<file path="config.mk">
export PLATFORM = ihp-sg13g2
export DESIGN_NAME = regfile_write_arbiter
export DESIGN_NICKNAME = d
export VERILOG_FILES = /design/src/rtl/regfile_pkg.sv /design/src/rtl/regfile_wr_fifo.sv /design/src/rtl/regfile_write_arbiter.sv
export SDC_FILE = /design/constraint.sdc
export NUM_CORES = 1
export LEC_CHECK = 0
export BUFFER_PORTS_ARGS = -buffer_cell sg13g2_buf_2
export CAP_MARGIN = 20
export CORE_MARGIN = 18
export CORE_UTILIZATION = 57
export CTS_CLUSTER_SIZE = 7
export DETAILED_ROUTE_END_ITERATION = 7
export PLACE_DENSITY_LB_ADDON = 0.15
export SLEW_MARGIN = 20
export SYNTH_ARGS = -nofsm -noshare
export SYNTH_HDL_FRONTEND = slang
export SYNTH_SLANG_ARGS = --single-unit
</file>
<file path="constraint.sdc">
create_clock -name clk -period 1.6 [get_ports clk]
set_clock_uncertainty 0.1 [all_clocks]
set_input_delay 0.4 -clock clk [delete_from_list [all_inputs] [get_ports clk]]
set_output_delay 0.4 -clock clk [all_outputs]
set_load 0.1 [all_outputs]
</file>
<file path="src/rtl/regfile_pkg.sv">
// -----------------------------------------------------------------------------
// regfile_pkg
// Shared definitions for the register-file write arbiter:
//   - register-file geometry (address/data width, register count)
//   - arbiter FSM state encoding
//   - write-request record (destination address + data)
// -----------------------------------------------------------------------------
package regfile_pkg;

    localparam int REG_ADDR_W = 3;
    localparam int REG_DATA_W = 16;
    localparam int NUM_REGS   = 8;

    typedef enum logic [1:0] {
        IDLE   = 2'd0,
        WRITE  = 2'd1,
        SETTLE = 2'd2
    } arb_state_e;

    typedef struct packed {
        logic [REG_ADDR_W-1:0] addr;
        logic [REG_DATA_W-1:0] data;
    } wr_req_t;

endpackage

</file>
<file path="src/rtl/regfile_wr_fifo.sv">
// -----------------------------------------------------------------------------
// regfile_wr_fifo
// Per-requester write FIFO. Pointers carry one extra wrap bit so full/empty
// are distinguished without a separate counter. Also exports every slot's
// address together with an occupied flag so the top level can run the
// read-after-write hazard compare against all queued writes.
//
// Ports:
//   clk, rst_n       clock, asynchronous active-low reset (empties the FIFO)
//   push_i           push request; ignored while full (no pop bypass)
//   push_addr_i/_data_i  entry written on push
//   pop_i            pop request; ignored while empty
//   head_addr_o/_data_o  oldest entry (valid only when !empty_o)
//   full_o, empty_o  registered-state status flags
//   occ_addr_o       address stored in each physical slot
//   occ_vld_o        slot currently holds a queued entry
// -----------------------------------------------------------------------------
module regfile_wr_fifo #(
    parameter int DEPTH  = 2,
    parameter int ADDR_W = 3,
    parameter int DATA_W = 16
) (
    input  logic                         clk,
    input  logic                         rst_n,
    input  logic                         push_i,
    input  logic [ADDR_W-1:0]            push_addr_i,
    input  logic [DATA_W-1:0]            push_data_i,
    input  logic                         pop_i,
    output logic [ADDR_W-1:0]            head_addr_o,
    output logic [DATA_W-1:0]            head_data_o,
    output logic                         full_o,
    output logic                         empty_o,
    output logic [DEPTH-1:0][ADDR_W-1:0] occ_addr_o,
    output logic [DEPTH-1:0]             occ_vld_o
);

    localparam int IDX_W = $clog2(DEPTH);
    localparam int PTR_W = IDX_W + 1;

    logic [PTR_W-1:0]  wr_ptr_q, wr_ptr_d;
    logic [PTR_W-1:0]  rd_ptr_q, rd_ptr_d;
    logic [PTR_W-1:0]  count;
    logic              do_push, do_pop;
    logic [ADDR_W-1:0] addr_mem_q [DEPTH];
    logic [DATA_W-1:0] data_mem_q [DEPTH];

    // Wrap bits differ with equal index bits -> writer is a full lap ahead.
    assign full_o  = (wr_ptr_q[PTR_W-1] != rd_ptr_q[PTR_W-1]) &&
                     (wr_ptr_q[IDX_W-1:0] == rd_ptr_q[IDX_W-1:0]);
    assign empty_o = (wr_ptr_q == rd_ptr_q);

    assign do_push = push_i && !full_o;
    assign do_pop  = pop_i  && !empty_o;

    assign wr_ptr_d = do_push ? wr_ptr_q + PTR_W'(1) : wr_ptr_q;
    assign rd_ptr_d = do_pop  ? rd_ptr_q + PTR_W'(1) : rd_ptr_q;

    always_ff @(posedge clk or negedge rst_n) begin
        if (!rst_n) begin
            wr_ptr_q <= '0;
            rd_ptr_q <= '0;
        end else begin
            wr_ptr_q <= wr_ptr_d;
            rd_ptr_q <= rd_ptr_d;
        end
    end

    // Storage needs no reset: occupancy is derived from the pointers only.
    always_ff @(posedge clk) begin
        if (do_push) begin
            addr_mem_q[wr_ptr_q[IDX_W-1:0]] <= push_addr_i;
            data_mem_q[wr_ptr_q[IDX_W-1:0]] <= push_data_i;
        end
    end

    assign head_addr_o = addr_mem_q[rd_ptr_q[IDX_W-1:0]];
    assign head_data_o = data_mem_q[rd_ptr_q[IDX_W-1:0]];

    assign count = wr_ptr_q - rd_ptr_q;

    // A slot is occupied when its distance from the read index is below
    // the current fill count.
    for (genvar g = 0; g < DEPTH; g++) begin : g_occ
        logic [IDX_W-1:0] offs;
        assign offs          = IDX_W'(g) - rd_ptr_q[IDX_W-1:0];
        assign occ_vld_o[g]  = ({1'b0, offs} < count);
        assign occ_addr_o[g] = addr_mem_q[g];
    end

endmodule

</file>
<file path="src/rtl/regfile_write_arbiter.sv">
// -----------------------------------------------------------------------------
// regfile_write_arbiter
// Shares the single register-file write port between requester 0 (pipeline
// writeback) and requester 1 (load/debug unit). Each requester is buffered
// in its own FIFO; in IDLE a round-robin choice picks the next write, which
// is driven as a WR_PULSE-cycle rf_we pulse followed by one settle cycle
// during which rd_valid stays low so the read outputs can refresh.
//
// Handshake: a request is accepted on a rising edge where reqN_valid and
// reqN_ready are both high; reqN_ready reflects only registered FIFO state
// (no same-cycle pop bypass) and valid need not be held after acceptance.
//
// Ports:
//   clk, rst_n               clock, asynchronous active-low reset
//   reqN_valid/_addr/_data   write request from requester N
//   reqN_ready               requester N FIFO not full
//   rd_addr1, rd_addr2       decode read addresses, used for hazard compare
//   rf_we/rf_waddr/rf_wdata  register-file write controls
//   rd_valid                 register-file read outputs are stable
//   raw_hz1, raw_hz2         read address has a queued or in-flight write
//   grant_id                 requester owning the current/last write
//   dbg_state                current arbiter state (observability)
// -----------------------------------------------------------------------------
module regfile_write_arbiter
    import regfile_pkg::*;
#(
    parameter int DATA_W     = REG_DATA_W,
    parameter int ADDR_W     = REG_ADDR_W,
    parameter int FIFO_DEPTH = 2,
    parameter int WR_PULSE   = 1
) (
    input  logic              clk,
    input  logic              rst_n,
    input  logic              req0_valid,
    input  logic [ADDR_W-1:0] req0_addr,
    input  logic [DATA_W-1:0] req0_data,
    output logic              req0_ready,
    input  logic              req1_valid,
    input  logic [ADDR_W-1:0] req1_addr,
    input  logic [DATA_W-1:0] req1_data,
    output logic              req1_ready,
    input  logic [ADDR_W-1:0] rd_addr1,
    input  logic [ADDR_W-1:0] rd_addr2,
    output logic              rf_we,
    output logic [ADDR_W-1:0] rf_waddr,
    output logic [DATA_W-1:0] rf_wdata,
    output logic              rd_valid,
    output logic              raw_hz1,
    output logic              raw_hz2,
    output logic              grant_id,
    output arb_state_e        dbg_state
);

    localparam int CNT_W = (WR_PULSE > 1) ? $clog2(WR_PULSE) : 1;

    arb_state_e        state_q, state_d;
    logic [CNT_W-1:0]  cnt_q, cnt_d;
    logic [ADDR_W-1:0] waddr_q, waddr_d;
    logic [DATA_W-1:0] wdata_q, wdata_d;
    logic              grant_q, grant_d;
    logic              rr_q, rr_d;      // 1: favour requester 1 on contention
    logic              win1;
    logic              pop0, pop1;

    logic                              full0, empty0, full1, empty1;
    logic [ADDR_W-1:0]                 head0_addr, head1_addr;
    logic [DATA_W-1:0]                 head0_data, head1_data;
    logic [FIFO_DEPTH-1:0][ADDR_W-1:0] occ0_addr, occ1_addr;
    logic [FIFO_DEPTH-1:0]             occ0_vld, occ1_vld;

    regfile_wr_fifo #(
        .DEPTH (FIFO_DEPTH),
        .ADDR_W(ADDR_W),
        .DATA_W(DATA_W)
    ) u_fifo0 (
        .clk        (clk),
        .rst_n      (rst_n),
        .push_i     (req0_valid),
        .push_addr_i(req0_addr),
        .push_data_i(req0_data),
        .pop_i      (pop0),
        .head_addr_o(head0_addr),
        .head_data_o(head0_data),
        .full_o     (full0),
        .empty_o    (empty0),
        .occ_addr_o (occ0_addr),
        .occ_vld_o  (occ0_vld)
    );

    regfile_wr_fifo #(
        .DEPTH (FIFO_DEPTH),
        .ADDR_W(ADDR_W),
        .DATA_W(DATA_W)
    ) u_fifo1 (
        .clk        (clk),
        .rst_n      (rst_n),
        .push_i     (req1_valid),
        .push_addr_i(req1_addr),
        .push_data_i(req1_data),
        .pop_i      (pop1),
        .head_addr_o(head1_addr),
        .head_data_o(head1_data),
        .full_o     (full1),
        .empty_o    (empty1),
        .occ_addr_o (occ1_addr),
        .occ_vld_o  (occ1_vld)
    );

    assign req0_ready = !full0;
    assign req1_ready = !full1;

    // State register (also holds the registered write controls).
    always_ff @(posedge clk or negedge rst_n) begin
        if (!rst_n) begin
            state_q <= IDLE;
            cnt_q   <= '0;
            waddr_q <= '0;
            wdata_q <= '0;
            grant_q <= 1'b0;
            rr_q    <= 1'b0;
        end else begin
            state_q <= state_d;
            cnt_q   <= cnt_d;
            waddr_q <= waddr_d;
            wdata_q <= wdata_d;
            grant_q <= grant_d;
            rr_q    <= rr_d;
        end
    end

    // Next-state logic; arbitration happens only while IDLE.
    always_comb begin
        state_d = state_q;
        cnt_d   = cnt_q;
        waddr_d = waddr_q;
        wdata_d = wdata_q;
        grant_d = grant_q;
        rr_d    = rr_q;
        win1    = 1'b0;
        pop0    = 1'b0;
        pop1    = 1'b0;
        unique case (state_q)
            IDLE: begin
                if (!empty0 || !empty1) begin
                    // A lone non-empty FIFO wins outright; otherwise rr_q decides.
                    win1    = empty0 ? 1'b1 : (empty1 ? 1'b0 : rr_q);
                    pop0    = !win1;
                    pop1    = win1;
                    waddr_d = win1 ? head1_addr : head0_addr;
                    wdata_d = win1 ? head1_data : head0_data;
                    grant_d = win1;
                    rr_d    = !win1;
                    cnt_d   = '0;
                    state_d = WRITE;
                end
            end
            WRITE: begin
                if (cnt_q == CNT_W'(WR_PULSE - 1)) begin
                    state_d = SETTLE;
                end else begin
                    cnt_d = cnt_q + CNT_W'(1);
                end
            end
            SETTLE: begin
                state_d = IDLE;
            end
            default: begin
                state_d = IDLE;
            end
        endcase
    end

    // Output logic. rf_we is decoded from state so reset drops it at once.
    always_comb begin
        rf_we    = (state_q == WRITE);
        rd_valid = (state_q == IDLE);
    end

    assign rf_waddr  = waddr_q;
    assign rf_wdata  = wdata_q;
    assign grant_id  = grant_q;
    assign dbg_state = state_q;

    // Hazard: any queued entry in either FIFO, or the write being driven.
    always_comb begin
        raw_hz1 = 1'b0;
        raw_hz2 = 1'b0;
        for (int i = 0; i < FIFO_DEPTH; i++) begin
            if (occ0_vld[i] && (occ0_addr[i] == rd_addr1)) raw_hz1 = 1'b1;
            if (occ1_vld[i] && (occ1_addr[i] == rd_addr1)) raw_hz1 = 1'b1;
            if (occ0_vld[i] && (occ0_addr[i] == rd_addr2)) raw_hz2 = 1'b1;
            if (occ1_vld[i] && (occ1_addr[i] == rd_addr2)) raw_hz2 = 1'b1;
        end
        if ((state_q != IDLE) && (waddr_q == rd_addr1)) raw_hz1 = 1'b1;
        if ((state_q != IDLE) && (waddr_q == rd_addr2)) raw_hz2 = 1'b1;
    end

endmodule

</file>
<file path="ihp-sg13g2_excerpts/config.mk">
# Some lines of ihp-sg13g2/config.mk
# A value set with ?= is a default, which the design's own settings replace.
export DONT_USE_CELLS += \
sg13g2_lgcp_1 \
sg13g2_sighold \
sg13g2_slgcp_1 \
sg13g2_dfrbp_2
export IO_PLACER_V ?= Metal2
export IO_PLACER_H ?= Metal3
export CORE_MARGIN ?= 17.5
export PLACE_DENSITY ?= 0.65
export MIN_ROUTING_LAYER    ?= Metal2
export MAX_ROUTING_LAYER    ?= Metal5
</file>
<file path="ihp-sg13g2_excerpts/tech.lef">
# Some lines of ihp-sg13g2/lef/sg13g2_tech.lef
LAYER Metal2
  TYPE ROUTING ;
  DIRECTION VERTICAL ;
  PITCH 0.48 ;
  WIDTH 0.20 ;
END Metal2
LAYER Metal3
  TYPE ROUTING ;
  DIRECTION HORIZONTAL ;
  PITCH 0.42 ;
  WIDTH 0.20 ;
END Metal3
LAYER Metal4
  TYPE ROUTING ;
  DIRECTION VERTICAL ;
  PITCH 0.48 ;
  WIDTH 0.20 ;
END Metal4
LAYER Metal5
  TYPE ROUTING ;
  DIRECTION HORIZONTAL ;
  PITCH 0.42 ;
  WIDTH 0.20 ;
END Metal5
# Some lines of ihp-sg13g2/lef/sg13g2_stdcell.lef
SITE CoreSite
  CLASS CORE ;
  SIZE 0.48 BY 3.78 ;
END CoreSite
</file>
<file path="ihp-sg13g2_excerpts/setRC.tcl">
# Some lines of ihp-sg13g2/setRC.tcl
# kohm/um and pF/um, for estimates until the routed wires are extracted.
set_layer_rc -layer Metal2 -resistance 2.53519E-03 -capacitance 1.69121E-04
set_layer_rc -layer Metal3 -resistance 1.54329E-03 -capacitance 1.82832E-04
set_layer_rc -layer Metal4 -resistance 6.31424E-04 -capacitance 1.66454E-04
set_layer_rc -layer Metal5 -resistance 6.84051E-04 -capacitance 8.57431E-05
set_wire_rc -signal -resistance 2.07259E-03 -capacitance 1.73072E-04
set_wire_rc -clock -resistance 2.48603E-03 -capacitance 1.44812E-04
</file>
<file path="ihp-sg13g2_excerpts/cells.lib">
/* An excerpt, not the whole library; the values are those that the flow read. Cells: for some kinds
   of gate, the type with the most total area after synthesis of run 1. It also covers part of the
   worst setup path after layout of run 1. Some of that path's arcs have their delay table, with
   only the index points near the path's slews and loads. Of an arc's conditions, only those that
   set its delay on the path are kept. Further tables are examples, with their first few index
   points only. Everything else is left out. */
/* ihp-sg13g2/lib/sg13g2_stdcell_typ_1p20V_25C.lib */
library (sg13g2_stdcell_typ_1p20V_25C) {
  delay_model : table_lookup;
  capacitive_load_unit (1,pf);
  leakage_power_unit : "1pW";
  time_unit : "1ns";
  voltage_unit : "1V";
  input_threshold_pct_fall : 50;
  input_threshold_pct_rise : 50;
  nom_temperature : 25;
  nom_voltage : 1.2;
  output_threshold_pct_fall : 50;
  output_threshold_pct_rise : 50;
  slew_lower_threshold_pct_fall : 20;
  slew_lower_threshold_pct_rise : 20;
  slew_upper_threshold_pct_fall : 80;
  slew_upper_threshold_pct_rise : 80;
  operating_conditions (sg13g2_stdcell_typ_1p20V_25C) {
    process : 1;
    temperature : 25;
    voltage : 1.2;
  }
  lu_table_template (TIMING_DELAY_7x7ds1) {
    variable_1 : input_net_transition;
    variable_2 : total_output_net_capacitance;
  }
  power_lut_template (passive_POWER_7x1ds1) {
    variable_1 : input_transition_time;
  }
  cell (sg13g2_buf_1) {
    area : 7.2576;
    pin (X) {
      direction : "output";
      function : "A";
      timing () {
        related_pin : "A";
        timing_sense : positive_unate;
        timing_type : combinational;
        cell_rise (TIMING_DELAY_7x7ds1) {
          index_1 ("0.174, 0.3294");
          index_2 ("0.001, 0.0234, 0.039");
          values ( \
            "0.103788, 0.170779, 0.214343", \
            "0.132908, 0.202704, 0.246186" \
          );
        }
      }
    }
    pin (A) {
      direction : "input";
      capacitance : 0.00226339;
    }
  }
  cell (sg13g2_buf_8) {
    area : 23.5872;
    cell_leakage_power : 692.69;
    pin (X) {
      direction : "output";
      function : "A";
    }
    pin (A) {
      direction : "input";
      capacitance : 0.00856578;
    }
  }
  cell (sg13g2_dfrbpq_1) {
    area : 48.9888;
    cell_leakage_power : 510.516;
    pin (Q) {
      direction : "output";
      function : "IQ";
    }
    pin (CLK) {
      direction : "input";
      capacitance : 0.00276968;
      internal_power () {
        rise_power (passive_POWER_7x1ds1) {
          index_1 ("0.0186, 0.0966");
          values ( \
            "0.0110468, 0.0106605" \
          );
        }
      }
    }
    pin (D) {
      direction : "input";
      capacitance : 0.00141962;
    }
    pin (RESET_B) {
      direction : "input";
      capacitance : 0.00508666;
    }
    ff (IQ,IQN) {
      clear : "RESET_B'";
      clocked_on : "CLK";
      next_state : "D";
    }
  }
  cell (sg13g2_mux2_1) {
    area : 18.144;
    cell_leakage_power : 246.339;
    pin (X) {
      direction : "output";
      function : "(!S*A0)+(S*A1)";
    }
    pin (A0) {
      direction : "input";
      capacitance : 0.00278055;
    }
    pin (A1) {
      direction : "input";
      capacitance : 0.00288461;
    }
    pin (S) {
      direction : "input";
      capacitance : 0.00505031;
    }
  }
  cell (sg13g2_nand3_1) {
    area : 9.072;
    pin (Y) {
      direction : "output";
      function : "!(A*B*C)";
      timing () {
        related_pin : "C";
        timing_sense : negative_unate;
        timing_type : combinational;
        cell_fall (TIMING_DELAY_7x7ds1) {
          index_1 ("0.0186, 0.0966, 0.174");
          index_2 ("0.001, 0.0234, 0.039");
          values ( \
            "0.0571511, 0.192513, 0.285443", \
            "0.0828929, 0.223763, 0.317191", \
            "0.099889, 0.250183, 0.344842" \
          );
        }
      }
    }
    pin (A) {
      direction : "input";
      capacitance : 0.00287977;
    }
    pin (B) {
      direction : "input";
      capacitance : 0.00300949;
    }
    pin (C) {
      direction : "input";
      capacitance : 0.00297917;
    }
  }
  cell (sg13g2_o21ai_1) {
    area : 9.072;
    cell_leakage_power : 126.64;
    pin (Y) {
      direction : "output";
      function : "!((A1+A2)*B1)";
      timing () {
        related_pin : "B1";
        timing_sense : negative_unate;
        timing_type : combinational;
        when : "(!A1 * A2)";
        cell_rise (TIMING_DELAY_7x7ds1) {
          index_1 ("0.0186, 0.0966");
          index_2 ("0.001, 0.0234");
          values ( \
            "0.0262113, 0.103863", \
            "0.049992, 0.147256" \
          );
        }
      }
    }
    pin (A1) {
      direction : "input";
      capacitance : 0.00337155;
    }
    pin (A2) {
      direction : "input";
      capacitance : 0.0033406;
    }
    pin (B1) {
      direction : "input";
      capacitance : 0.00320963;
    }
  }
  cell (sg13g2_or3_2) {
    area : 14.5152;
    pin (X) {
      direction : "output";
      function : "(A+B+C)";
      timing () {
        related_pin : "B";
        timing_sense : positive_unate;
        timing_type : combinational;
        cell_fall (TIMING_DELAY_7x7ds1) {
          index_1 ("0.0186, 0.0966");
          index_2 ("0.001, 0.0468");
          values ( \
            "0.162252, 0.253196", \
            "0.19095, 0.282222" \
          );
        }
      }
    }
    pin (A) {
      direction : "input";
      capacitance : 0.00258569;
    }
    pin (B) {
      direction : "input";
      capacitance : 0.00252154;
    }
    pin (C) {
      direction : "input";
      capacitance : 0.00239671;
    }
  }
  cell (sg13g2_xnor2_1) {
    area : 14.5152;
    cell_leakage_power : 194.767;
    pin (Y) {
      direction : "output";
      function : "!(A^B)";
      timing () {
        related_pin : "A";
        timing_sense : non_unate;
        timing_type : combinational;
        cell_rise (TIMING_DELAY_7x7ds1) {
          index_1 ("0.0186, 0.0966");
          index_2 ("0.001, 0.0234");
          values ( \
            "0.0543961, 0.186415", \
            "0.0819378, 0.218583" \
          );
        }
      }
    }
    pin (A) {
      direction : "input";
      capacitance : 0.00562179;
    }
    pin (B) {
      direction : "input";
      capacitance : 0.00508831;
    }
  }
}
</file>
# ---- Word-level counts from Yosys, hierarchy flattened
# Memories as Yosys holds them, arrays and structs flattened.
# Index checks and enable logic that the tools add are counted.
dict set report op_classes {
  order_cmp 4
  n_reduce_logical 28
  n_eq_ne 19
  addsub 11
  n_mux 28
}
# cell count
set op_table {}
lappend op_table {{== test 3 bit} 10}
lappend op_table {{2-to-1 mux 1 bit} 22}
lappend op_table {{logical AND 1 bit} 16}
lappend op_table {{2-to-1 mux 16 bit} 1}
lappend op_table {{adder 2 x 1 -> 2 bit, second input constant} 4}
lappend op_table {{< comparator 1 x 2 -> 1 bit} 4}
lappend op_table {{AND reduction 2 bit} 3}
lappend op_table {{logical NOT 1 bit} 5}
lappend op_table {{== test 2 bit} 2}
lappend op_table {{2-to-1 mux 2 bit} 2}
lappend op_table {{case mux 2 bit (2 select lines)} 1}
lappend op_table {{nonzero test 2 bit} 2}
lappend op_table {{subtractor 1 bit, first input constant} 4}
lappend op_table {{subtractor 2 bit} 2}
lappend op_table {{2-to-1 mux 3 bit} 1}
lappend op_table {{== test 1 bit} 2}
lappend op_table {{== test 2 x 1 -> 1 bit, second input constant} 1}
lappend op_table {{logical NOT 2 bit} 1}
lappend op_table {{inequality test 1 bit} 2}
lappend op_table {{inequality test 2 x 1 -> 1 bit, second input constant} 1}
lappend op_table {{inequality test 2 bit, second input constant} 1}
lappend op_table {{case mux 1 bit (2 select lines)} 1}
lappend op_table {{adder 1 bit, second input constant} 1}
lappend op_table {{logical OR 1 bit} 1}
dict set report word_totals {
  elab_cells 104
  regBits 32
  memories 4
  ramBits 76
  input_bits 48
  output_inout_bits 28
}
# memory words width read_ports rd_clocked_by_memory_dff write_ports line_no
set mem_list {}
lappend mem_list {u_fifo0.data_mem_q 2 16 1 0 1 regfile_wr_fifo.sv:45} ;# logic [DATA_W-1:0] data_mem_q [DEPTH];
lappend mem_list {u_fifo1.data_mem_q 2 16 1 0 1 regfile_wr_fifo.sv:45}
lappend mem_list {u_fifo0.addr_mem_q 2 3 3 0 1 regfile_wr_fifo.sv:44} ;# logic [ADDR_W-1:0] addr_mem_q [DEPTH];
lappend mem_list {u_fifo1.addr_mem_q 2 3 3 0 1 regfile_wr_fifo.sv:44}

# ---- Longest topological paths before layout
# Gate-level depths: netlist of run 1.
dict set report logic_depth {
  word_depth 8
  ltp_mapped 9
  mapped_depth_nobuf 5
}

# ---- Cells and area by module
# A second synthesis of run 1 with hierarchy kept.
dict set report unflattened {
  cells_unflattened 416
  hier_area_um2 9599.4
}
# mod area_per_inst_um2 cells_per_inst n_inst seq_area_each_um2
set modules_own_cells {}
lappend modules_own_cells {regfile_wr_fifo 3516.3 137 2 2057.5}
lappend modules_own_cells {regfile_write_arbiter 2566.8 142 1 1126.7}

# ---- Worst setup path before layout of run 1
# Ideal clock, no wire load.
dict set report synth_timing {
  path_type {reg2reg}
  from {register state_q[1] (netlist: dbg_state[1])}
  to {register waddr_q[1] (netlist: rf_waddr[1])}
  period_less_slack_ps 1770
  path_stages_with_launch 9
  setup_time_ps 127
  n_path_buf 3
  required_ps 1373
  arrival_ps 1543
  path_slack_ps -170
  path_cell_list {dfrbpq_1 or2_2 buf_2 inv_1 and3_1 buf_8 buf_8 a22oi_1 o21ai_1}
}
dict set report synth_between {
  elab_chain_cells 2
}
# item line_no
set synth_lines {}
lappend synth_lines {{start, declared} regfile_write_arbiter.sv:56} ;# arb_state_e state_q, state_d;
lappend synth_lines {{start signal, assigned} regfile_write_arbiter.sv:122} ;# state_q <= state_d;
lappend synth_lines {{logical NOT 2 bit} -}
lappend synth_lines {{named net rd_valid} regfile_write_arbiter.sv:47} ;# output logic rd_valid,
lappend synth_lines {{AND reduction 2 bit (no source line)} -}
lappend synth_lines {{end signal, assigned} regfile_write_arbiter.sv:124} ;# waddr_q <= waddr_d;
lappend synth_lines {{end, declared} regfile_write_arbiter.sv:58} ;# logic [ADDR_W-1:0] waddr_q, waddr_d;
# The timed path passes the listed nets, and every way through them passes these cells.
# A chain may end at the register's enable or synchronous reset.

# ---- Worst setup path after layout of run 1
dict set report layout_timing {
  from {register u_fifo0.rd_ptr_q[1]}
  to {output port raw_hz2}
}
dict set report layout_between {
  elab_chain_cells 8
  word_cells_on_any_way 10
  classes_between {add/sub: 1; order compare: 2; mux: 5; reduce/logical: 2}
}
# item line_no
set layout_lines {}
lappend layout_lines {{start, declared} regfile_wr_fifo.sv:41} ;# logic [PTR_W-1:0] rd_ptr_q, rd_ptr_d;
lappend layout_lines {{start signal, assigned} regfile_wr_fifo.sv:64} ;# rd_ptr_q <= rd_ptr_d;
lappend layout_lines {{subtractor 2 bit *} regfile_wr_fifo.sv:79} ;# assign count = wr_ptr_q - rd_ptr_q;
lappend layout_lines {{< comparator 1 x 2 -> 1 bit} regfile_wr_fifo.sv:86} ;# assign occ_vld_o[g] = ({1'b0, offs} < count);
lappend layout_lines {{logical AND 1 bit} regfile_write_arbiter.sv:191} ;# if (occ0_vld[i] && (occ0_addr[i] == rd_addr2)) raw_hz2 = 1'b1;
lappend layout_lines {{2-to-1 mux 1 bit} regfile_write_arbiter.sv:191}
lappend layout_lines {{2-to-1 mux 1 bit} regfile_write_arbiter.sv:192} ;# if (occ1_vld[i] && (occ1_addr[i] == rd_addr2)) raw_hz2 = 1'b1;
lappend layout_lines {{2-to-1 mux 1 bit *} regfile_write_arbiter.sv:191}
lappend layout_lines {{2-to-1 mux 1 bit *} regfile_write_arbiter.sv:192}
lappend layout_lines {{2-to-1 mux 1 bit *} regfile_write_arbiter.sv:195} ;# if ((state_q != IDLE) && (waddr_q == rd_addr2)) raw_hz2 = 1'b1;
lappend layout_lines {{end, declared} regfile_write_arbiter.sv:49} ;# output logic raw_hz2,
# Every way passes the cells marked *; elsewhere a longest branch is shown, timed or not.

# ---- Use of the excerpt's cells after synthesis of run 1
# lib_cell count area_um2
set synth_cells_by_type {}
lappend synth_cells_by_type {dfrbpq_1 107 5241.8}
lappend synth_cells_by_type {mux2_1 101 1832.5}
lappend synth_cells_by_type {xnor2_1 31 450.0}
lappend synth_cells_by_type {buf_8 13 306.6}
lappend synth_cells_by_type {o21ai_1 28 254.0}
lappend synth_cells_by_type {nand3_1 10 90.7}
lappend synth_cells_by_type {buf_1 8 58.1}
lappend synth_cells_by_type {{types not in the excerpt (22)} 112 1271.2}
lappend synth_cells_by_type {total 410 9504.9}

# ---- Slew, load and delay along the final worst setup path of run 1
# Loads are pin plus wire capacitance. Wire resistance can move a delay away from a plain table lookup.
dict set report layout_path_start {
  path_type {reg2out}
  launch_clk_at_ns 0.3324
}
# lib_cell pins edge_in_out input_wire_delay_ns input_transition_ns load_pF arc_delay_ns t_out_ns
set layout_arcs {}
lappend layout_arcs {dfrbpq_2 {CLK to Q} {rise to rise} 0.0000 0.0379 0.0108 0.1920 0.5244}
lappend layout_arcs {xnor2_1 {A to Y} {rise to rise} 0.0001 0.0360 0.0197 0.1716 0.6961}
lappend layout_arcs {buf_1 {A to X} {rise to rise} 0.0003 0.1864 0.0055 0.1197 0.8162}
lappend layout_arcs {nand3_1 {C to Y} {rise to fall} 0.0000 0.0378 0.0039 0.0810 0.8972}
lappend layout_arcs {o21ai_1 {B1 to Y} {fall to rise} 0.0000 0.0700 0.0146 0.0968 0.9941}
lappend layout_arcs {nor4_1 {D to Y} {rise to fall} 0.0002 0.1760 0.0034 0.0752 1.0695}
lappend layout_arcs {or3_2 {B to X} {fall to fall} 0.0000 0.0502 0.0194 0.2104 1.2799}
lappend layout_arcs {buf_16 {A to X} {fall to fall} 0.0003 0.0648 0.1060 0.1028 1.3830}
dict set report layout_capture {
  arrival_ns 1.3854
  required_ns 1.1000
  path_slack_ns -0.2854
}

==> out/results.tsv, run 1 <==
stage	metric	value	unit
status	failing checks	max-fanout violations, negative setup slack	
clocking	TritonCTS clock tree	built	
worst_setup_path	flop2flop setup slack	80	ps
worst_setup_path	crit-path max FO	4	
route	Metal3 Wirelength	6.967	mm
clocking	CTS Buffer Depth	2	
timing	period utilization	1.178	
grt	antenna violations before repair	0	
yosys	Yosys cell types	29	
worst_setup_path	CP Capture Type	output port	
worst_hold_path	Hold Path Class	flop to flop	
floorplanning	Die X	165.1	microns
route	DRT iter0 DRCs	177	
status	status	complete, but fails checks	
yosys	Synth Instances	410	
grt	largest net degree at the start of global routing	17	
layout	synth-to-layout area growth	20.27	%
route	Metal4 wire length	452	microns
clocking	Clock Latency Late Sink	330	ps
clocking	clock slew at reported path FFs	40	ps
route	WL per Instance	26.05	microns
floorplanning	die area	27270	sq um
grt	first-pass GRT wire length	25.37	mm
worst_setup_path	critical path launch point type	flop	
worst_setup_path	CP required	1100	ps
timing	RSZ-0062 raised after global routing	true	
clocking	CTS HTree Levels	4	
yosys	share of the synthesized area in the top cell type	0.5515	
placed_design	GP Congestion	0.5188	
layout	fraction of layout cells with a size suffix above 1	0.2233	
route	DRC Markers	0	
timing	Min Hold Slack	159.5	ps
yosys	Synth Cell Area	9506	sq um
floorplanning	row count	33	
layout	fill count	718	
floorplanning	die height	165.1	microns
worst_setup_path	CP startpoint	u_fifo0.rd_ptr_q[1]	
timing	pins over their fanout limit	1	
yosys	Synth area leader	dfrbpq_1	
clocking	clock sinks	107	
grt	Overflow after GRT	0	
worst_setup_path	WS Path Type	flop to output port	
worst_setup_path	Worst Path Arrival	1390	ps
yosys	Synth Area per Inst	23.18	sq um
timing	max-slew violation count	0	
floorplanning	tap cells	0	
floorplanning	Initial Util	0.5924	
timing	setup TNS	-641.6	ps
grt	number of global-route vias before repair	3712	
yosys	register area share after synthesis	0.5515	
timing	final-report hold violation count	0	
floorplanning	Core Area	16050	sq um
flow_run	max-cap viol count	0	
timing	relative slew slack	0.9053	
timing	count of final setup violators	3	
yosys	synth warn	1	
clocking	CTS Buf Count	17	
placed_design	post-DP HPWL	12.80	mm
yosys	Synth area leaders	dfrbpq_1 55%, mux2_1 19%, xnor2_1 4.7%	
timing	shortest period the worst path allows	1885	ps
route	Vias	3466	
yosys	Seq cells post-synth	107	
route	vias per cell	5.528	
layout	# nets final	662	
route	Metal2 Routed Length	8.910	mm
worst_hold_path	Hold Startpoint	dbg_state[1]	
route	final WL	16.33	mm
placed_design	IO Port Bufs	75	
route	post-route ant nets	0	
route	1st-pass router iterations	4	
worst_setup_path	Critical R2R Launch	u_fifo0.rd_ptr_q[1]	
grt	Global Route Usage Sum	0.08350	
timing	Slew @ Worst Pin	237.4	ps
timing	final worst slack	-285.4	ps
clocking	root buf cell	buf_4	
timing	f_max	0.5304	GHz
layout	number of antenna diodes	0	
floorplanning	I/O pins	76	
-- final timing paths --
kind | endpoint | cells after the start
max in group asynchronous | rf_wdata[4] | 2
max | raw_hz2 | 7
min in group asynchronous | rf_wdata[14] | 1
min reg2reg | dbg_state[1] | 1
max reg2reg | u_fifo0.data_mem_q[0][14] | 10
min | dbg_state[1] | 1
-- metrics by stage --
| stage | utilization | instance area [sq um] | worst slack, ps | instances |
|---|---|---|---|---|
| after global placement | 0.6660 | 10690 | 46.19 | 572 |
| after detailed placement | 0.6660 | 10690 | 5.760 | 572 |
| after CTS | 0.7036 | 11290 | -298.4 | 616 |
| after global routing | 0.7125 | 11430 | -387.3 | 627 |
| final | 0.7125 | 11430 | -285.4 | 627 |
| after floorplan | - | 10060 | -36.30 | 485 |
-- sequential cells by signal (all words and copies together), names as in the netlist --
signal / cells
rf_waddr: 3
u_fifo1.rd_ptr_q: 2
rr_q: 1
u_fifo1.data_mem_q: 32
grant_id: 1
u_fifo0.rd_ptr_q: 2
u_fifo0.data_mem_q: 32
dbg_state: 2
u_fifo1.addr_mem_q: 6
u_fifo0.wr_ptr_q: 2
rf_wdata: 16
u_fifo0.addr_mem_q: 6
u_fifo1.wr_ptr_q: 2
-- what timing repair did --
action | in CTS | in global routing
gates resized for setup | 8 | 16
gates cloned | 0 | 0
setup buffers | 15 | 12
pin swaps | 11 | 9
setup endpoints to repair | 5 | 45
hold buffers | 0 | 0
-- cell families after synthesis --
| family | synth area share |
|---|---|
| other | 0.0007636 |
| DFF | 0.5515 |
| AOI/OAI and AO/OA | 0.05395 |
| muxes | 0.2117 |
| xor gates and xnor gates | 0.06719 |
| and+or+nand+nor | 0.04352 |
| buffers and inverters | 0.07139 |
-- routing by layer --
metal	GRT usage	part of all wire
Metal4	0.003705	0.028
Metal3	0.1284	0.43
Metal5	0	0
Metal2	0.2115	0.55
-- cell usage in the layout (no fill, tap or decap), types with 4 or more instances in the layout --
master | synthesis | layout
mux2_2 | 9 | 9
buf_8 | 13 | 19
mux2_1 | 101 | 101
inv_1 | 23 | 27
buf_2 | 4 | 84
a22oi_1 | 19 | 19
dfrbpq_2 | 0 | 9
nand3_1 | 10 | 10
tiehi | 1 | 76
buf_1 | 8 | 57
xor2_1 | 13 | 13
o21ai_1 | 28 | 28
buf_16 | 2 | 4
nand4_1 | 6 | 6
nand2_1 | 5 | 5
xnor2_1 | 31 | 31
dfrbpq_1 | 107 | 98
nand2b_1 | 6 | 5
-- synth_stat cells --
master and n:
a21o_1 3, a221oi_1 1, a22oi_1 19, and2_1 1, and3_1 1, buf_1 8, buf_16 2, buf_2 4
buf_4 3, buf_8 13, dfrbpq_1 107, inv_1 23, inv_8 1, mux2_1 101, mux2_2 9, nand2_1 5
nand2_2 3, nand2b_1 6, nand3_1 10, nand4_1 6, nor2_1 2, nor2b_1 2, nor4_1 4, o21ai_1 28
or2_2 1, or3_1 2, tiehi 1, xnor2_1 31, xor2_1 13
-- cell type report --
class,count,area (sq um),area share
clock buffers,27,464.5,0.04063
clock inverters,5,27.22,0.002381
inverters,24,145.2,0.01270
multi-input cells,248,3602,0.3150
flip-flops and latches,107,5258,0.4599
tie cells,76,551.6,0.04825
repair buffers,140,1384,0.1211
-- critical path: stages, from the launching register on --
cell      delay, ps
dfrbpq_2        190
xnor2_1         170
buf_1           120
nand3_1          80
o21ai_1         100
nor4_1           80
or3_2           210
buf_16          100
Power of run 1 is not shown: default switching activity piles up to over one toggle a cycle in this logic, so the estimate is an artifact.
==> run 2: changes to the inputs <==
--- a/config.mk
+++ b/config.mk
@@ -12,6 +12,7 @@
 export CTS_CLUSTER_SIZE = 7
 export DETAILED_ROUTE_END_ITERATION = 7
 export PLACE_DENSITY_LB_ADDON = 0.15
+export SETUP_SLACK_MARGIN = 0.4
 export SLEW_MARGIN = 20
 export SYNTH_ARGS = -nofsm -noshare
 export SYNTH_HDL_FRONTEND = slang
==> run 2 against run 1 <==
Net effect: the flow still finishes with violations (max-fanout violations, negative setup slack); global-route usage rose by 0.96 points; sequential share of layout area fell by 4.9 points; wire length rose by 17%; via count rose by 7.2%; maximum frequency fell by 3.5%; critical path depth did not move; register-to-register slack got worse by 190 ps; flip-flop and latch count did not move; final cell count rose by 4.3%; first-iteration DRC count rose by 27%; final area rose by 13%; critical path type unchanged; critical endpoint is now raw_hz1.
==> out/results.tsv, run 2 (synthesized netlist as in run 1, its figures left out) <==
stage	metric	value	unit	change
timing	pins over their fanout limit	1		unchanged
route	Metal4 wire length	698	microns	was 452 microns
timing	Slew @ Worst Pin	270.7	ps	was 237.4 ps
layout	fraction of layout cells with a size suffix above 1	0.2966		was 0.2233
layout	highest-count cells in the layout ignoring fill and taps	101 x mux2_1, 79 x dfrbpq_1, 76 x tiehi		was 101 x mux2_1, 98 x dfrbpq_1, 84 x buf_2
timing	max-slew violation count	0		unchanged
grt	Global Route Usage Sum	0.09307		was 0.08350
layout	synth-to-layout area growth	35.37	%	was 20.27%
route	DRT iter0 DRCs	224		was 177
timing	RSZ-0062 raised after global routing	true		unchanged
clocking	TritonCTS clock tree	built		unchanged
floorplanning	tap cells	0		unchanged
worst_setup_path	crit-path max FO	4		unchanged
route	WL per Instance	29.23	microns	was 26.05 microns
timing	final worst slack	-354.3	ps	was -285.4 ps
grt	number of global-route vias before repair	3943		was 3,712
route	Metal3 Wirelength	7.177	mm	was 6.967 mm
worst_setup_path	critical path launch point type	flop		unchanged
timing	shortest period the worst path allows	1954	ps	was 1885 ps
timing	period utilization	1.221		was 1.178
route	vias per cell	5.680		was 5.528
floorplanning	Initial Util	0.5924		unchanged
placed_design	IO Port Bufs	75		unchanged
clocking	CTS Buffer Depth	2		unchanged
placed_design	post-DP HPWL	12.84	mm	was 12.80 mm
worst_setup_path	flop2flop setup slack	-110	ps	was 80 ps
grt	antenna violations before repair	0		unchanged
worst_setup_path	CP Capture Type	output port		unchanged
clocking	CTS HTree Levels	4		unchanged
floorplanning	row count	33		unchanged
worst_hold_path	Hold Startpoint	req0_data[4]		was dbg_state[1]
layout	commonest non-fill, non-tap cell in the layout	mux2_1		unchanged
timing	f_max	0.5117	GHz	was 0.5304 GHz
grt	first-pass GRT wire length	27.94	mm	was 25.37 mm
timing	setup TNS	-2562	ps	was -641.6 ps
worst_setup_path	Reg2Reg Depth	13		was 10
grt	Overflow after GRT	0		unchanged
worst_setup_path	WS Path Type	flop to output port		unchanged
placed_design	GP Congestion	0.5021		was 0.5188
floorplanning	Die X	165.1	microns	unchanged
timing	final-report hold violation count	0		unchanged
flow_run	max-cap viol count	0		unchanged
route	DRC Markers	0		unchanged
floorplanning	die height	165.1	microns	unchanged
worst_hold_path	Hold Crit Endpoint	u_fifo0.data_mem_q[0][4]		was dbg_state[1]
timing	relative slew slack	0.8920		was 0.9053
floorplanning	I/O pins	76		unchanged
route	post-route ant nets	0		unchanged
clocking	clock sinks	107		unchanged
layout	# nets final	689		was 662
clocking	CTS Buf Count	17		unchanged
worst_setup_path	Worst Path Arrival	1450	ps	was 1390 ps
route	Vias	3715		was 3,466
layout	number of antenna diodes	0		unchanged
worst_hold_path	Hold Path Class	primary input to flop		was flop to flop
clocking	Hold Buf Count CTS	0		unchanged
route	1st-pass router iterations	7		was 4
clocking	Clock Latency Late Sink	350	ps	was 330 ps
status	status	complete, but fails checks		unchanged
floorplanning	die area	27270	sq um	unchanged
route	Metal2 Routed Length	11.24	mm	was 8.910 mm
worst_setup_path	Critical R2R Launch	u_fifo0.wr_ptr_q[1]		was u_fifo0.rd_ptr_q[1]
worst_setup_path	CP required	1100	ps	about the same
clocking	clock slew at reported path FFs	40	ps	about the same
grt	largest net degree at the start of global routing	17		unchanged
route	final WL	19.12	mm	was 16.33 mm
worst_hold_path	hold depth	2		was 1
worst_setup_path	RR Endpoint	rf_wdata[8]		was u_fifo0.data_mem_q[0][14]
floorplanning	Core Area	16050	sq um	unchanged
timing	count of final setup violators	27		was 3
status	failing checks	max-fanout violations, negative setup slack		unchanged
clocking	root buf cell	buf_4		unchanged
run 2: cell count changes in the layout (fill, tap and decap cells not counted), sizes merged:
cell / before / now
buf: 167 / 194
run 2: critical path, cell delays in order, from the launching register on:
cell	delay, ps
dfrbpq_2	190
xnor2_1	170
buf_2	140
o21ai_1	110
nand4_1	80
nand3_1	100
or3_2	230
buf_16	100
run 2: what timing repair did:
action | in CTS | in global routing
pin swaps | 25 | 16
setup buffers | 41 | 13
gates cloned | 0 | 0
setup endpoints to repair | 127 | 133
gates resized for setup | 125 | 48
run 2: cell type report:
type	count	area, sq um
Sequential cell	107	5293
Multi-Input combinational cell	248	3632
Fill cell	549	3179
Timing Repair Buffer	167	2727
Tie cell	76	551.6
Clock buffer	27	464.5
Inverter	24	172.4
Clock inverter	5	27.22
run 2: how the worst max path moves through the flow:
stage | startpoint | to | slack [ps]
4_1_cts | u_fifo1.wr_ptr_q[1] | raw_hz2 | -300
5_1_grt | u_fifo0.wr_ptr_q[1] | raw_hz2 | -470
3_3_place_gp | rd_addr2[2] | raw_hz2 | 10
6_report | u_fifo1.rd_ptr_q[1] | raw_hz1 | -350
2_1_floorplan | u_fifo0.rd_ptr_q[0] | u_fifo0.addr_mem_q[1][0] | -30
3_5_place_dp | rd_addr2[2] | raw_hz2 | -20
run 2: per-layer routing:
layer,GRT usage,vias up,share of wire
Metal5,0,-,0
Metal4,0.005052,0,0.037
Metal3,0.1302,103,0.38
Metal2,0.2514,1695,0.59
Metal1,-,1917,-
run 2: stage by stage:
stage | util | worst slack, ps | instances | cell area [sq um] | hold slack [ps]
2_1_floorplan | - | -31.49 | 485 | 10220 | 166.7
6_report | 0.8019 | -354.3 | 654 | 12870 | 149.3
3_5_place_dp | 0.6667 | -17.18 | 568 | 10700 | 164.5
5_1_grt | 0.8019 | -468.5 | 654 | 12870 | 115.7
4_1_cts | 0.7633 | -302.4 | 641 | 12250 | 136.5
3_3_place_gp | 0.6667 | 12.88 | 568 | 10700 | 156.7
Power of run 2 is left out for the same reason.
==> run 3: changes to the inputs <==
--- a/config.mk
+++ b/config.mk
@@ -12,6 +12,7 @@
 export CTS_CLUSTER_SIZE = 7
 export DETAILED_ROUTE_END_ITERATION = 7
 export PLACE_DENSITY_LB_ADDON = 0.15
+export REMOVE_ABC_BUFFERS = 1
 export SETUP_SLACK_MARGIN = 0.4
 export SLEW_MARGIN = 20
 export SYNTH_ARGS = -nofsm -noshare
==> constraint.sdc (replaced) <==
create_clock -name clk -period 1.6 [get_ports clk]
set_clock_uncertainty 0.1 [all_clocks]
set_input_delay 0.4 -clock clk [delete_from_list [all_inputs] [get_ports clk]]
set_output_delay 0.4 -clock clk [all_outputs]
set_load 0.05 [all_outputs]
==> run 3 against run 2 <==
Net effect: the flow still finishes with violations (max-fanout violations, negative setup slack); non-clock buffer count increased by 4; wire length decreased by 5.8%; global-route usage shrank 0.59 points; setup slack improved by 76 ps; count of clock-buffer cells in the layout fell by 10; die area did not move; hold slack gained 4.5 ps; sequential share of layout area increased by 0.63 points; first-iteration DRC count decreased by 14%; via count is 0.57% higher; final area fell by 1.6%; maximum frequency is 4.1% higher; largest cell class unchanged.
==> out/results.tsv, run 3 (synthesized netlist as in run 1, its figures left out) <==
stage	metric	value	unit	change
status	status	complete, but fails checks		unchanged
status	failing checks	max-fanout violations, negative setup slack		unchanged
worst_hold_path	Hold Startpoint	req1_data[12]		was req0_data[4]
route	WL per Instance	27.78	microns	was 29.23 microns
clocking	CTS Buf Count	17		unchanged
route	DRC Markers	0		unchanged
worst_setup_path	critical path launch point type	flop		unchanged
worst_setup_path	flop2flop setup slack	-20	ps	was -110 ps
floorplanning	die height	165.1	microns	unchanged
worst_setup_path	crit-path max FO	3		was 4
timing	period utilization	1.174		was 1.221
layout	# nets final	693		was 689
worst_setup_path	WS Path Type	flop to output port		unchanged
worst_hold_path	Hold Crit Endpoint	u_fifo1.data_mem_q[0][12]		was u_fifo0.data_mem_q[0][4]
floorplanning	I/O pins	76		unchanged
worst_setup_path	Reg2Reg Depth	11		was 13
flow_run	max-cap viol count	0		unchanged
timing	final-report hold violation count	0		unchanged
grt	number of global-route vias before repair	3818		was 3,943
layout	fraction of layout cells with a size suffix above 1	0.2994		was 0.2966
route	vias per cell	5.765		was 5.680
timing	pins over their fanout limit	1		unchanged
worst_setup_path	RR Endpoint	u_fifo1.addr_mem_q[1][0]		was rf_wdata[8]
clocking	Clock Latency Late Sink	340	ps	was 350 ps
layout	final cell count without fillers	648		was 654
timing	f_max	0.5325	GHz	was 0.5117 GHz
layout	number of antenna diodes	0		unchanged
layout	commonest non-fill, non-tap cell in the layout	mux2_1		unchanged
timing	shortest period the worst path allows	1878	ps	was 1954 ps
timing	final worst slack	-277.9	ps	was -354.3 ps
layout	fill count	571		was 549
clocking	CTS Buffer Depth	2		unchanged
layout	register area	5285	sq um	was 5293 sq um
clocking	clock sinks	107		unchanged
route	Vias	3736		was 3,715
floorplanning	tap cells	0		unchanged
timing	relative slew slack	0.9021		was 0.8920
worst_hold_path	Hold Path Class	primary input to flop		unchanged
floorplanning	Core Area	16050	sq um	unchanged
clocking	TritonCTS clock tree	built		unchanged
timing	count of final setup violators	6		was 27
floorplanning	Die X	165.1	microns	unchanged
placed_design	post-DP HPWL	12.33	mm	was 12.84 mm
grt	Overflow after GRT	0		unchanged
worst_setup_path	Critical R2R Launch	u_fifo1.wr_ptr_q[1]		was u_fifo0.wr_ptr_q[1]
floorplanning	Initial Util	0.5924		unchanged
placed_design	GP Congestion	0.4974		was 0.5021
route	DRT iter0 DRCs	193		was 224
layout	Multi-input gate area	3629	sq um	was 3632 sq um
clocking	root buf cell	buf_4		unchanged
grt	first-pass GRT wire length	26.25	mm	was 27.94 mm
layout	fin util	0.7887		was 0.8019
floorplanning	die area	27270	sq um	unchanged
worst_setup_path	CP startpoint	u_fifo1.wr_ptr_q[1]		was u_fifo1.rd_ptr_q[1]
clocking	clock slew at reported path FFs	40	ps	about the same
worst_hold_path	hold depth	2		unchanged
layout	synth-to-layout area growth	33.14	%	was 35.37%
grt	Global Route Usage Sum	0.08716		was 0.09307
grt	largest net degree at the start of global routing	17		unchanged
timing	max-slew violation count	0		unchanged
layout	highest-count cells in the layout ignoring fill and taps	101 x mux2_1, 83 x dfrbpq_1, 76 x tiehi		was 101 x mux2_1, 79 x dfrbpq_1, 76 x tiehi
placed_design	IO Port Bufs	75		unchanged
worst_setup_path	CP required	1100	ps	about the same
floorplanning	row count	33		unchanged
grt	antenna violations before repair	0		unchanged
timing	RSZ-0062 raised after global routing	true		unchanged
clocking	CTS HTree Levels	4		unchanged
route	final WL	18.00	mm	was 19.12 mm
worst_setup_path	Worst Path Arrival	1380	ps	was 1450 ps
route	1st-pass router iterations	4		was 7
route	post-route ant nets	0		unchanged
worst_setup_path	CP Capture Type	output port		unchanged
placed_design	Post-Place Cells	565		was 568
timing	Slew @ Worst Pin	245.5	ps	was 270.7 ps
[run 3: cell types whose count changed in the layout (fill, tap and decap cells not counted), sizes merged]
| cell | delta |
|---|---|
| buf | -6 |
[run 3: cell type report]
| type | instances | area share |
|---|---|---|
| Tie cell | 76 | 0.04358 |
| Clock buffer | 17 | 0.03097 |
| Inverter | 24 | 0.01233 |
| Clock inverter | 5 | 0.002151 |
| Timing Repair Buffer | 171 | 0.2066 |
| Sequential cell | 107 | 0.4176 |
| Multi-Input combinational cell | 248 | 0.2867 |
[run 3: worst max path at each step]
stage                          endpoint  slack (ps)
4_1_cts                         raw_hz1        -240
6_report                        raw_hz1        -280
5_1_grt                         raw_hz1        -350
3_5_place_dp                    raw_hz1          40
3_3_place_gp                    raw_hz1          70
2_1_floorplan  u_fifo0.addr_mem_q[1][0]        -560
[run 3: through the flow]
step	setup TNS, ps	hold slack (ps)	setup WS (ps)	cell area (sq um)
after global routing	-1688	110.5	-354.5	12660
after global placement	0	163.1	68.67	10490
final	-648.1	153.8	-277.9	12660
after CTS	-477.6	137.4	-235.8	12060
after detailed placement	0	167.5	38.71	10490
after floorplan	-48570	168.4	-555.3	9515
[run 3: timing repair]
action	4_1_cts	5_1_grt
setup endpoints to repair	125	133
setup buffers	46	15
resized for setup	120	61
hold buffers	0	0
pin swaps	26	10
[run 3: critical path, stage by stage, from the launching register on]
cell      delay [ps]
dfrbpq_2         200
xnor2_1          140
buf_1            110
nand3_1           90
o21ai_1          130
nor4_1            80
or3_1            180
buf_8            100
[run 3: layer usage]
metal	global-route usage	wire [microns]	share of wire
Metal5	0	36	0.0020
Metal4	0.002695	764	0.042
Metal3	0.1220	6846	0.38
Metal2	0.2375	10360	0.58
Power of run 3 is left out for the same reason.
